File: src/rtl/wb_rr_arbiter_pkg.sv
// Shared types and limits for the round-robin Wishbone arbiter.
// Index width helper keeps the picker and the top level in agreement.
package wb_rr_arbiter_pkg;

  localparam int MAX_MASTERS = 8;

  typedef enum logic {
    ARB_IDLE,
    ARB_BUSY
  } arb_state_t;

  function automatic int idx_width(input int n);
    return (n > 1) ? $clog2(n) : 1;
  endfunction

endpackage

File: src/rtl/wb_rr_picker.sv
// Combinational round-robin picker: first requester searching upward from last+1.
// Zero latency; no backpressure, the caller samples the result when it can grant.
module wb_rr_picker
  import wb_rr_arbiter_pkg::*;
#(
  parameter int NUM_MASTERS = 4,
  parameter int IDX_W       = idx_width(NUM_MASTERS)
) (
  input  logic [NUM_MASTERS-1:0] req,
  input  logic [IDX_W-1:0]       last,
  output logic [NUM_MASTERS-1:0] gnt,
  output logic [IDX_W-1:0]       idx,
  output logic                   valid
);

  // cand[0] is the highest-priority index, cand[NUM_MASTERS-1] is last itself
  logic [IDX_W-1:0] cand [NUM_MASTERS];

  always_comb begin
    for (int i = 0; i < NUM_MASTERS; i++) begin
      cand[i] = IDX_W'((int'(last) + i + 1) % NUM_MASTERS);
    end
  end

  always_comb begin
    gnt   = '0;
    idx   = '0;
    valid = 1'b0;
    for (int i = 0; i < NUM_MASTERS; i++) begin
      if (!valid && req[cand[i]]) begin
        valid          = 1'b1;
        idx            = cand[i];
        gnt[cand[i]]   = 1'b1;
      end
    end
  end

endmodule

File: src/rtl/wb_rr_arbiter.sv
// Round-robin Wishbone B4 classic arbiter; grant held for the whole CYC, one idle turnaround cycle.
// Grant one cycle after CYC is sampled; stalled strobes are ended by a watchdog ERR to the owner.
module wb_rr_arbiter
  import wb_rr_arbiter_pkg::*;
#(
  parameter int NUM_MASTERS    = 4,
  parameter int ADDR_WIDTH     = 16,
  parameter int DATA_WIDTH     = 32,
  parameter int TIMEOUT_CYCLES = 255
) (
  input  logic                              clk_i,
  input  logic                              rst_i,
  input  logic [NUM_MASTERS-1:0]            m_cyc_i,
  input  logic [NUM_MASTERS-1:0]            m_stb_i,
  input  logic [NUM_MASTERS-1:0]            m_we_i,
  input  logic [NUM_MASTERS*ADDR_WIDTH-1:0] m_adr_i,
  input  logic [NUM_MASTERS*DATA_WIDTH-1:0] m_dat_i,
  output logic [DATA_WIDTH-1:0]             m_dat_o,
  output logic [NUM_MASTERS-1:0]            m_ack_o,
  output logic [NUM_MASTERS-1:0]            m_err_o,
  output logic                              s_cyc_o,
  output logic                              s_stb_o,
  output logic                              s_we_o,
  output logic [ADDR_WIDTH-1:0]             s_adr_o,
  output logic [DATA_WIDTH-1:0]             s_dat_o,
  input  logic [DATA_WIDTH-1:0]             s_dat_i,
  input  logic                              s_ack_i,
  input  logic                              s_err_i,
  output logic [NUM_MASTERS-1:0]            gnt_o,
  output logic                              timeout_o
);

  localparam int IDX_W = idx_width(NUM_MASTERS);
  localparam int WD_W  = (TIMEOUT_CYCLES > 0) ? $clog2(TIMEOUT_CYCLES + 1) : 1;
  localparam logic [WD_W-1:0] WD_MAX = WD_W'(TIMEOUT_CYCLES);

  if (NUM_MASTERS < 2 || NUM_MASTERS > MAX_MASTERS) begin : g_bad_num_masters
    $error("wb_rr_arbiter: NUM_MASTERS out of range");
  end

  arb_state_t             state, state_nxt;
  logic [NUM_MASTERS-1:0] gnt_nxt;
  logic [IDX_W-1:0]       own, own_nxt;
  logic [IDX_W-1:0]       last, last_nxt;
  logic [WD_W-1:0]        wd_cnt;
  logic                   busy, wd_fire, wd_clr;
  logic [NUM_MASTERS-1:0] pick_gnt;
  logic [IDX_W-1:0]       pick_idx;
  logic                   pick_vld;

  wb_rr_picker #(
    .NUM_MASTERS(NUM_MASTERS),
    .IDX_W      (IDX_W)
  ) u_picker (
    .req  (m_cyc_i),
    .last (last),
    .gnt  (pick_gnt),
    .idx  (pick_idx),
    .valid(pick_vld)
  );

  assign busy    = (state == ARB_BUSY);
  assign wd_fire = (TIMEOUT_CYCLES != 0) && busy && (wd_cnt == WD_MAX);
  assign m_dat_o = s_dat_i;

  // Everything toward the slave and back is gated by busy, so reset silences it combinationally
  always_comb begin
    s_cyc_o = 1'b0;
    s_stb_o = 1'b0;
    s_we_o  = 1'b0;
    s_adr_o = '0;
    s_dat_o = '0;
    m_ack_o = '0;
    m_err_o = '0;
    if (busy) begin
      s_cyc_o      = m_cyc_i[own];
      s_stb_o      = m_stb_i[own] & ~wd_fire;
      s_we_o       = m_we_i[own];
      s_adr_o      = m_adr_i[int'(own)*ADDR_WIDTH +: ADDR_WIDTH];
      s_dat_o      = m_dat_i[int'(own)*DATA_WIDTH +: DATA_WIDTH];
      m_ack_o[own] = s_ack_i & ~wd_fire;
      m_err_o[own] = s_err_i | wd_fire;
    end
  end

  always_comb begin
    state_nxt = state;
    gnt_nxt   = gnt_o;
    own_nxt   = own;
    last_nxt  = last;
    case (state)
      ARB_IDLE: begin
        if (pick_vld) begin
          state_nxt = ARB_BUSY;
          gnt_nxt   = pick_gnt;
          own_nxt   = pick_idx;
        end
      end
      ARB_BUSY: begin
        // Release always passes through IDLE, giving the slave a turnaround cycle
        if (!m_cyc_i[own]) begin
          state_nxt = ARB_IDLE;
          gnt_nxt   = '0;
          last_nxt  = own;
        end
      end
    endcase
  end

  // A firing watchdog masks s_stb_o, so the count also clears on the cycle after it fires
  assign wd_clr = (TIMEOUT_CYCLES == 0) || (state_nxt != ARB_BUSY) ||
                  !s_stb_o || s_ack_i || s_err_i;

  always_ff @(posedge clk_i or posedge rst_i) begin
    if (rst_i) begin
      state     <= ARB_IDLE;
      gnt_o     <= '0;
      own       <= '0;
      last      <= IDX_W'(NUM_MASTERS - 1);
      wd_cnt    <= '0;
      timeout_o <= 1'b0;
    end else begin
      state     <= state_nxt;
      gnt_o     <= gnt_nxt;
      own       <= own_nxt;
      last      <= last_nxt;
      wd_cnt    <= wd_clr ? '0 : wd_cnt + 1'b1;
      timeout_o <= wd_fire;
    end
  end

  a_gnt_onehot0: assert property (@(posedge clk_i) disable iff (rst_i) $onehot0(gnt_o));

endmodule

File: config.mk
export PLATFORM = ihp-sg13g2
export DESIGN_NAME = wb_rr_arbiter
export DESIGN_NICKNAME = d
export VERILOG_FILES = /design/src/rtl/wb_rr_arbiter_pkg.sv /design/src/rtl/wb_rr_picker.sv /design/src/rtl/wb_rr_arbiter.sv
export SDC_FILE = /design/constraint.sdc
export NUM_CORES = 1
export LEC_CHECK = 0
export ABC_AREA = 1
export BUFFER_PORTS_ARGS = -buffer_cell sg13g2_buf_2
export CAP_MARGIN = 40
export CORE_AREA = 18 18 146 124
export CTS_BUF_LIST = sg13g2_buf_8
export DETAILED_ROUTE_END_ITERATION = 7
export DIE_AREA = 0 0 164 142
export GPL_TIMING_DRIVEN = 1
export PLACE_DENSITY = 0.82
export SYNTH_ARGS = -nofsm -noshare
export SYNTH_HDL_FRONTEND = slang
export SYNTH_SLANG_ARGS = --single-unit
export TNS_END_PERCENT = 100
File: constraint.sdc
create_clock -name clk_i -period 1.2 [get_ports clk_i]
set_clock_uncertainty 0.05 [all_clocks]
set_input_delay 0.12 -clock clk_i [delete_from_list [all_inputs] [get_ports clk_i]]
set_output_delay 0.12 -clock clk_i [all_outputs]
set_load 0.005 [all_outputs]
==> results of run 1 <==
==> power by group <==
group | switching [mW] | internal [mW]
Clock | 0.165 | 0.311
Sequential | 0.0965 | 1.03
Combinational | 3.04 | 3.45
==> path summary, 6_finish.rpt <==
path,startpoint,endpoint,slack [ns],cells past startpoint
min,s_dat_i[22],m_dat_o[22],0.19,0
min reg2reg,gnt_o[0]$_DFFE_PP0P_,gnt_o[0]$_DFFE_PP0P_,0.24,2
max reg2reg,wd_cnt[2]$_DFF_PP0_,wd_cnt[1]$_DFF_PP0_,-0.06,10
max in group asynchronous,rst_i,wd_cnt[0]$_DFF_PP0_,0.54,3
min in group asynchronous,rst_i,wd_cnt[1]$_DFF_PP0_,0.29,2
max,wd_cnt[2]$_DFF_PP0_,m_err_o[1],-0.20,10
==> area by class of cell <==
| cell class | count | area, um2 |
|---|---|---|
| Fill cell | 695 | 4550 |
| Timing Repair Buffer | 383 | 4300 |
| Multi-Input combinational cell | 294 | 3000 |
| Sequential cell | 18 | 891 |
| Inverter | 25 | 165 |
| Clock buffer | 5 | 118 |
| Clock inverter | 2 | 10.9 |
==> flip-flops by register name (all words and copies together) (netlist names) <==
signal and cells:
wd_cnt 8, busy 1, own 2, gnt_o 4
timeout_o 1, last 2
==> worst max-delay path, delay by kind of cell, from the launching register on <==
kind / cells / cell delay, ns
simple gates: 8 / 0.73
buf+inv: 2 / 0.17
flops: 1 / 0.19
==> repair_timing <==
item / in CTS / in global routing
gates cloned: 0 / 0
hold buffers: 0 / 0
endpoints found under the setup margin: 67 / 75
gates resized for setup: 67 / 97
setup buffers: 22 / 24
pin swaps: 12 / 65
==> per-stage QoR <==
step / TNS (ns) / util
2_1_floorplan: 0 / -
3_3_place_gp: 0 / 0.527
3_5_place_dp: -5.32 / 0.529
4_1_cts: -1.14 / 0.578
5_1_grt: -7.00 / 0.651
6_report: -2.54 / 0.651
==> cell families (layout without fill, tap and decap cells) <==
logic type | Yosys count | count (layout) | share of synthesized area
xor+xnor | 5 | 5 | 0.0172
simple gates | 128 | 128 | 0.241
compound gates | 161 | 161 | 0.388
buf+inv | 88 | 415 | 0.145
flops | 18 | 18 | 0.208
==> per-layer routing <==
metal   vias to the layer above  track usage  part of all wire
Metal3                      194        0.184              0.45
Metal5                        -            0                 0
Metal1                     2085            -                 -
Metal4                        0      0.00238             0.050
Metal2                     1990        0.268              0.50
==> placed cells by master (no fill, tap or decap), types with 5 or more instances in the layout <==
cell,synthesis,layout
buf_2,2,285
a22oi_1,100,100
buf_1,59,52
a21oi_1,53,43
nand2_1,56,35
buf_8,0,31
nand2_2,3,24
nor2_1,34,24
inv_1,23,19
buf_16,0,14
nor2_2,3,13
dfrbpq_1,18,13
nor3_2,0,11
a21oi_2,1,11
nand3_1,10,10
o21ai_1,7,7
buf_4,2,6
xnor2_1,5,5
dfrbpq_2,0,5
==> results.yml, run 1 <==
route:
  drt_pre_antenna_iters: 5
  drt-initial-drc-count: 255
  via_per_inst: 5.87
  drt-metal2-wl_mm: 10.8
  vias: 4269
  post_drt_wl_per_cell_um: 30.1
  wl_mm: 21.9
  metal4_length_mm: 1.09
  postRouteAntennaNets: 0
  wl_metal3_mm: 9.93
  drcViolationCount: 0
timing:
  drv_fanout: 0
  layout_worst_path_cycle_share: 1.16
  relSlewSlack: 0.916
  hold_slack_ns: 0.190
  final-max-slew-violation-count: 0
  grt_setup_unrepaired: "yes"
  fmax_mhz: 716
  finalSetupViolCount: 43
  finalHoldViolCount: 0
  finalWorstSetupSlack_ns: -0.197
  period_needed_ns: 1.40
  worstMarginPinSlew_ns: 0.210
run:
  cap_violations: 0
yosys:
  synth.most_common_cell: "a22oi_1"
  synthFlopType: "dfrbpq_1"
  yosys_warnings: 1
  ys_seq_area_frac: 0.208
  synth_nets: 640
  synthTopCellsByArea: "a22oi_1, dfrbpq_1, a21oi_1"
  synthTopCellsByCount: "a22oi_1, buf_1, nand2_1, a21oi_1, nor2_1"
  netlist_area_um2: 4230
  synth.top_cell.area_share: 0.256
  avgSynthCellArea_um2: 10.6
  yosysTopAreaCell: "a22oi_1"
  ys_types: 22
  syn_inst: 400
  yosys_register_bits: 18
cells_and_area:
  final_cell_area_um2: 8480
  drive_gt1_frac: 0.563
  nNetsFinal: 967
  instances_no_fill: 727
  antenna_cells: 0
  area_growth_pct: 100
clock_network:
  clkTransAtPathRegs_ns: 0.02
  clk_path_buf_depth: 2
  numCtsBuffers: 5
  clk_latency_ns: 0.14
  cts_tree: "done"
  htreeDepth: 2
  clkSinkCount: 18
  root_buffer: "buf_8"
setup_path:
  critPathKind: "flop to primary output"
  max_stage_delay_ns: 0.19
  timing.critical_path.mode_cell: "nor2_2"
  cp_data_required_time_ns: 1.03
  crit_arrival_ns: 1.23
  crit_path_top_delay_cell: "dfrbpq_1"
  path_max_fanout: 4
  path_cells: "nand3_1 > nor2_2 > nand3_1 > nor2_2 > nand2_2 > buf_1 > nor2_2 > nor2_2 > nor2_1 > buf_2"
  setup.worst_path.end_class: "primary output"
  start_kind: "flop"
floorplanning:
  die_h_um: 142
  tap_cells: 0
  fp.dieW_um: 164
  dieArea_um2: 23300
  initial_utilization: 0.325
  placeableCoreArea_um2: 13000
  rows: 27
  pin_count: 336
pwr:
  irDropWorstVdd_v: 0.0227
  fin_total_pwr_mw: 8.10
  p_per_area_nw_per_um2: 955
  p_leak_nw: 370
placement:
  place_congestion: 0.640
  place_ws_ns: -0.367
  placed_area_um2: 6890
  placed_cells: 681
  dp_hpwl_mm: 17.7
  portBuffers: 271
status:
  violations: "negative setup slack"
  status: "finished with violations"
grt:
  grt_pass1_vias: 4136
  grt_max_degree: 9
  grtUsageTotal: 0.111
  grt_first_pass_wirelength_mm: 29.0
  gr-total-overflow: 0
  grt_antenna_before_repair: 0
hold_path:
  min_path_type: "input pin to primary output"
Power figures use the tool's default switching activity.
==> run 2: changes to the inputs <==
--- a/config.mk
+++ b/config.mk
@@ -8,12 +8,14 @@
 export ABC_AREA = 1
 export BUFFER_PORTS_ARGS = -buffer_cell sg13g2_buf_2
 export CAP_MARGIN = 40
-export CORE_AREA = 18 18 146 124
+export CELL_PAD_IN_SITES_DETAIL_PLACEMENT = 0
+export CELL_PAD_IN_SITES_GLOBAL_PLACEMENT = 1
+export CORE_AREA = 18 18 182 153
 export CTS_BUF_LIST = sg13g2_buf_8
 export DETAILED_ROUTE_END_ITERATION = 7
-export DIE_AREA = 0 0 164 142
+export DIE_AREA = 0 0 200 171
 export GPL_TIMING_DRIVEN = 1
-export PLACE_DENSITY = 0.82
+export PLACE_DENSITY = 0.81
 export SYNTH_ARGS = -nofsm -noshare
 export SYNTH_HDL_FRONTEND = slang
 export SYNTH_SLANG_ARGS = --single-unit
==> results.yml, run 2 (synthesized netlist as in run 1, its figures left out) <==
pwr:
  fin_total_pwr_mw: 7.82
  internal-power_mw: 4.50
  swShare: 0.425
  p_sw_mw: 3.33
  p_seq_frac: 0.146
  p_per_area_nw_per_um2: 934
  pwr-share-clk: 0.062
  irDropWorstVdd_v: 0.0106
  pwr-share-comb: 0.792
  p_leak_nw: 894
setup_path:
  critPathKind: "flop to primary output"
  crit_path_top_delay_cell: "dfrbpq_1"
  r2r-start: "last[0]$_DFFE_PP1P_"
  path_max_fanout: 4
  crit_arrival_ns: 1.16
  timing.critical_path.mode_cell: "nor2_2"
  crit_path_end: "m_err_o[0]"
  r2r-end: "wd_cnt[0]$_DFF_PP0_"
  setup.worst_path.end_class: "primary output"
  path_cells: "nand3_1 > nor2_2 > nand3_1 > nor2_2 > nand2_2 > buf_2 > nor2_2 > nor2_2 > nor2_1 > buf_2"
  start_kind: "flop"
  crit_family: "simple AND/OR/NAND/NOR gates"
  crit_cells: 10
  reg2regPathDepth: 9
  r2r_slack_ns: -0.10
  worst-path-buf-inv: 2
  cp-startpoint: "wd_cnt[2]$_DFF_PP0_"
  max_stage_delay_ns: 0.18
  cp_data_required_time_ns: 1.03
route:
  wl_mm: 22.1
  drt-initial-drc-count: 182
  postRouteAntennaNets: 0
  via_per_inst: 5.57
  drt_pre_antenna_iters: 4
  drcViolationCount: 0
  vias: 4152
  post_drt_wl_per_cell_um: 29.7
placement:
  portBuffers: 271
  place_congestion: 0.575
  placed_area_um2: 7130
  dp_hpwl_mm: 18.0
  place_ws_ns: -0.0485
cells_and_area:
  final_cell_mix: "buf_2, a22oi_1, buf_1"
  final_common_cell: "buf_2"
  fin_util: 0.387
  regMostFlops: "wd_cnt"
  nNetsFinal: 985
  final_cell_area_um2: 8370
  largest_registers: "wd_cnt: 8 flops, gnt_o: 4 flops"
  largest_reg_flops: 8
  antenna_cells: 0
  drive_gt1_frac: 0.542
  area_growth_pct: 97.7
timing:
  layout_worst_path_cycle_share: 1.11
  finalSetupViolCount: 25
  fmax_mhz: 749
  final-max-slew-violation-count: 0
  finalWorstSetupSlack_ns: -0.134
  grt_setup_unrepaired: "yes"
  drv_fanout: 0
  worstMarginPinSlew_ns: 0.199
  relSlewSlack: 0.921
  period_needed_ns: 1.33
  hold_slack_ns: 0.190
  finalHoldViolCount: 0
clock_network:
  numCtsBuffers: 5
  clkTransAtPathRegs_ns: 0.03
  clk_path_buf_depth: 2
  htreeDepth: 2
  clk_latency_ns: 0.14
  root_buffer: "buf_8"
  cts_tree: "done"
  clkSinkCount: 18
floorplanning:
  fp.dieW_um: 200
  pin_count: 336
  rows: 35
  tap_cells: 0
  die_h_um: 171
  initial_utilization: 0.196
  dieArea_um2: 34200
  placeableCoreArea_um2: 21700
grt:
  grt_antenna_before_repair: 0
  gr-total-overflow: 0
  grt_max_degree: 9
  grt_first_pass_wirelength_mm: 29.9
  grtUsageTotal: 0.0763
  grt_pass1_vias: 4094
status:
  status: "finished with violations"
  violations: "negative setup slack"
hold_path:
  min_path_type: "input pin to primary output"
run:
  cap_violations: 0
==> run 2: per-layer routing <==
layer,wire length (um),share of wire,vias up,track usage
Metal2,11600,0.53,1909,0.188
Metal1,-,-,2128,-
Metal5,0,0,-,0
Metal3,9760,0.44,115,0.121
Metal4,737,0.033,0,0.00261
==> run 2: power groups by stage <==
stage | clock (mW) | combinational [mW] | sequential [mW]
5_1_grt | 0.530 | 6.71 | 1.16
6_report | 0.485 | 6.20 | 1.14
4_1_cts | 0.495 | 5.14 | 1.12
3_3_place_gp | 0 | 4.84 | 1.10
3_5_place_dp | 0 | 4.82 | 1.10
2_1_floorplan | 0 | 2.22 | 1.08
==> run 2: timing repair <==
action                     4_1_cts  5_1_grt
resized for setup               39       78
setup endpoints to repair       72       73
setup buffers                   47       27
pin swaps                       10       43
hold buffers                     0        0
==> run 2: area by class of cell <==
type,instances,area (um2)
clock inverter,2,10.9
fill,1455,13300
sequential,18,889
inverter,25,167
multi-input combinational,294,3010
timing repair buffer,401,4180
clock buffer,5,118
==> run 2: worst min-delay path by stage <==
stage                              from                  end  slack (ns)  cells after the start
CTS                         s_dat_i[10]          m_dat_o[10]        0.19                      0
floorplan           wd_cnt[0]$_DFF_PP0_  wd_cnt[0]$_DFF_PP0_        0.22                      1
global route                s_dat_i[10]          m_dat_o[10]        0.19                      0
detailed placement          s_dat_i[10]          m_dat_o[10]        0.19                      0
global placement            s_dat_i[10]          m_dat_o[10]        0.19                      0
finish                      s_dat_i[22]          m_dat_o[22]        0.19                      0
==> run 2: per-stage QoR <==
stage               setup TNS, ns  std cells
floorplan                       0        400
global placement           -0.251        690
detailed placement         -0.326        690
CTS                         -1.23        721
global route                -7.21        745
finish                      -1.87        745
==> run 2: worst register-to-register path: cells and delay by family, from the launching register on <==
kind | cells | stage delay [ns]
and+or+nand+nor | 5 | 0.52
DFF | 1 | 0.23
AOI/OAI and AO/OA | 2 | 0.22
buffers and inverters | 2 | 0.15
==> run 3: changes to the inputs <==
--- a/config.mk
+++ b/config.mk
@@ -16,6 +16,7 @@
 export DIE_AREA = 0 0 200 171
 export GPL_TIMING_DRIVEN = 1
 export PLACE_DENSITY = 0.81
+export SKIP_LAST_GASP = 1
 export SYNTH_ARGS = -nofsm -noshare
 export SYNTH_HDL_FRONTEND = slang
 export SYNTH_SLANG_ARGS = --single-unit
==> results.yml, run 3 (synthesized netlist as in run 1, its figures left out) <==
route:
  wl_mm: 22.0
  drt_pre_antenna_iters: 4
  drt-metal2-wl_mm: 11.5
  drcViolationCount: 0
  via_per_inst: 5.61
  drt-initial-drc-count: 173
  wl_metal3_mm: 9.75
  postRouteAntennaNets: 0
  metal4_length_um: 758
  post_drt_wl_per_cell_um: 29.6
  vias: 4164
setup_path:
  path_max_fanout: 4
  crit_arrival_ns: 1.16
  timing.critical_path.mode_cell: "nor2_2"
  setup.worst_path.end_class: "primary output"
  max_stage_delay_ns: 0.18
  crit_family: "simple AND/OR/NAND/NOR gates"
  path_cells: "nand3_1 > nor2_2 > nand3_1 > nor2_2 > nand2_2 > buf_2 > nor2_2 > nor2_2 > nor2_2 > buf_2"
  crit_path_top_delay_cell: "dfrbpq_1"
  start_kind: "flop"
  critPathKind: "flop to primary output"
  worst-path-buf-inv: 2
  cp_data_required_time_ns: 1.03
pwr:
  pwr-share-comb: 0.792
  swShare: 0.426
  internal-power_mw: 4.49
  p_leak_nw: 896
  fin_total_pwr_mw: 7.82
  p_seq_frac: 0.146
  p_per_area_nw_per_um2: 934
  irDropWorstVdd_v: 0.0111
  p_sw_mw: 3.33
  pwr-share-clk: 0.062
cells_and_area:
  largest_registers: "wd_cnt: 8 flops, gnt_o: 4 flops"
  nFillCells: 1447
  regMostFlops: "wd_cnt"
  area_growth_pct: 97.6
  antenna_cells: 0
  drive_gt1_frac: 0.553
  fin_util: 0.387
  register_area_um2: 889
  instances_no_fill: 742
  final_common_cell: "buf_2"
  multi_input_area_um2: 3030
  largest_reg_flops: 8
  nNetsFinal: 982
  final_cell_mix: "buf_2, a22oi_1, buf_1"
timing:
  hold_slack_ns: 0.190
  drv_fanout: 0
  finalWorstSetupSlack_ns: -0.127
  finalSetupViolCount: 25
  fmax_mhz: 754
  worstMarginPinSlew_ns: 0.197
  final-max-slew-violation-count: 0
  relSlewSlack: 0.921
  grt_setup_unrepaired: "yes"
  layout_worst_path_cycle_share: 1.11
  period_needed_ns: 1.33
  finalHoldViolCount: 0
placement:
  portBuffers: 271
  dp_hpwl_mm: 18.0
  place_ws_ns: -0.0485
  placed_cells: 690
  place_congestion: 0.575
clock_network:
  clk_latency_ns: 0.14
  clk_path_buf_depth: 2
  cts_tree: "done"
  htreeDepth: 2
  clkTransAtPathRegs_ns: 0.03
  root_buffer: "buf_8"
  numCtsBuffers: 5
  clkSinkCount: 18
  hold_buffers: 0
run:
  cap_violations: 0
grt:
  grt_max_degree: 9
  grt_first_pass_wirelength_mm: 29.8
  grt_pass1_vias: 4088
  grt_antenna_before_repair: 0
  gr-total-overflow: 0
  grtUsageTotal: 0.0761
floorplanning:
  initial_utilization: 0.196
  pin_count: 336
  fp.dieW_um: 200
  placeableCoreArea_um2: 21700
  die_h_um: 171
  tap_cells: 0
  rows: 35
  dieArea_um2: 34200
hold_path:
  min_path_type: "input pin to primary output"
status:
  status: "finished with violations"
  violations: "negative setup slack"
run 3: cell types whose count changed in the layout (fill, tap and decap cells not counted), sizes merged:
cell  change
buf       -3
run 3: area by class of cell:
| type | instances | area share |
|---|---|---|
| multi-input combinational | 294 | 0.362 |
| sequential | 18 | 0.106 |
| clock buffer | 5 | 0.0141 |
| clock inverter | 2 | 0.00130 |
| timing repair buffer | 398 | 0.497 |
| inverter | 25 | 0.0202 |
run 3: routing by layer:
| layer | track usage | part of all wire |
|---|---|---|
| Metal5 | 0 | 0 |
| Metal4 | 0.00261 | 0.034 |
| Metal3 | 0.121 | 0.44 |
| Metal2 | 0.187 | 0.52 |
run 3: what timing repair did:
action	4_1_cts	5_1_grt
setup buffers	47	23
pin swaps	9	40
gates resized for setup	34	88
endpoints found under the setup margin	72	73
run 3: final timing paths:
path	cells after the start	slack [ns]	end	startpoint
worst max-delay path	10	-0.13	m_err_o[2]	wd_cnt[2]$_DFF_PP0_
worst min-delay path	0	0.19	m_dat_o[22]	s_dat_i[22]
worst max register to register	9	-0.10	wd_cnt[0]$_DFF_PP0_	last[0]$_DFFE_PP1P_
worst min register to register	2	0.24	gnt_o[3]$_DFFE_PP0P_	gnt_o[3]$_DFFE_PP0P_
max in group asynchronous	3	0.60	last[0]$_DFFE_PP1P_	rst_i
min in group asynchronous	2	0.28	gnt_o[3]$_DFFE_PP0P_	rst_i
run 3: power groups by stage:
stage	Clock, mW	Combinational, mW	Sequential, mW
after CTS	0.495	5.12	1.12
after global placement	0	4.84	1.10
after floorplan	0	2.22	1.08
final	0.487	6.19	1.14
after global routing	0.530	6.71	1.16
after detailed placement	0	4.82	1.10
run 3: stage by stage:
step	TNS, ns	area, um2
3_3_place_gp	-0.251	7130
2_1_floorplan	0	4230
5_1_grt	-7.26	8370
4_1_cts	-1.38	7620
6_report	-1.80	8370
3_5_place_dp	-0.326	7130
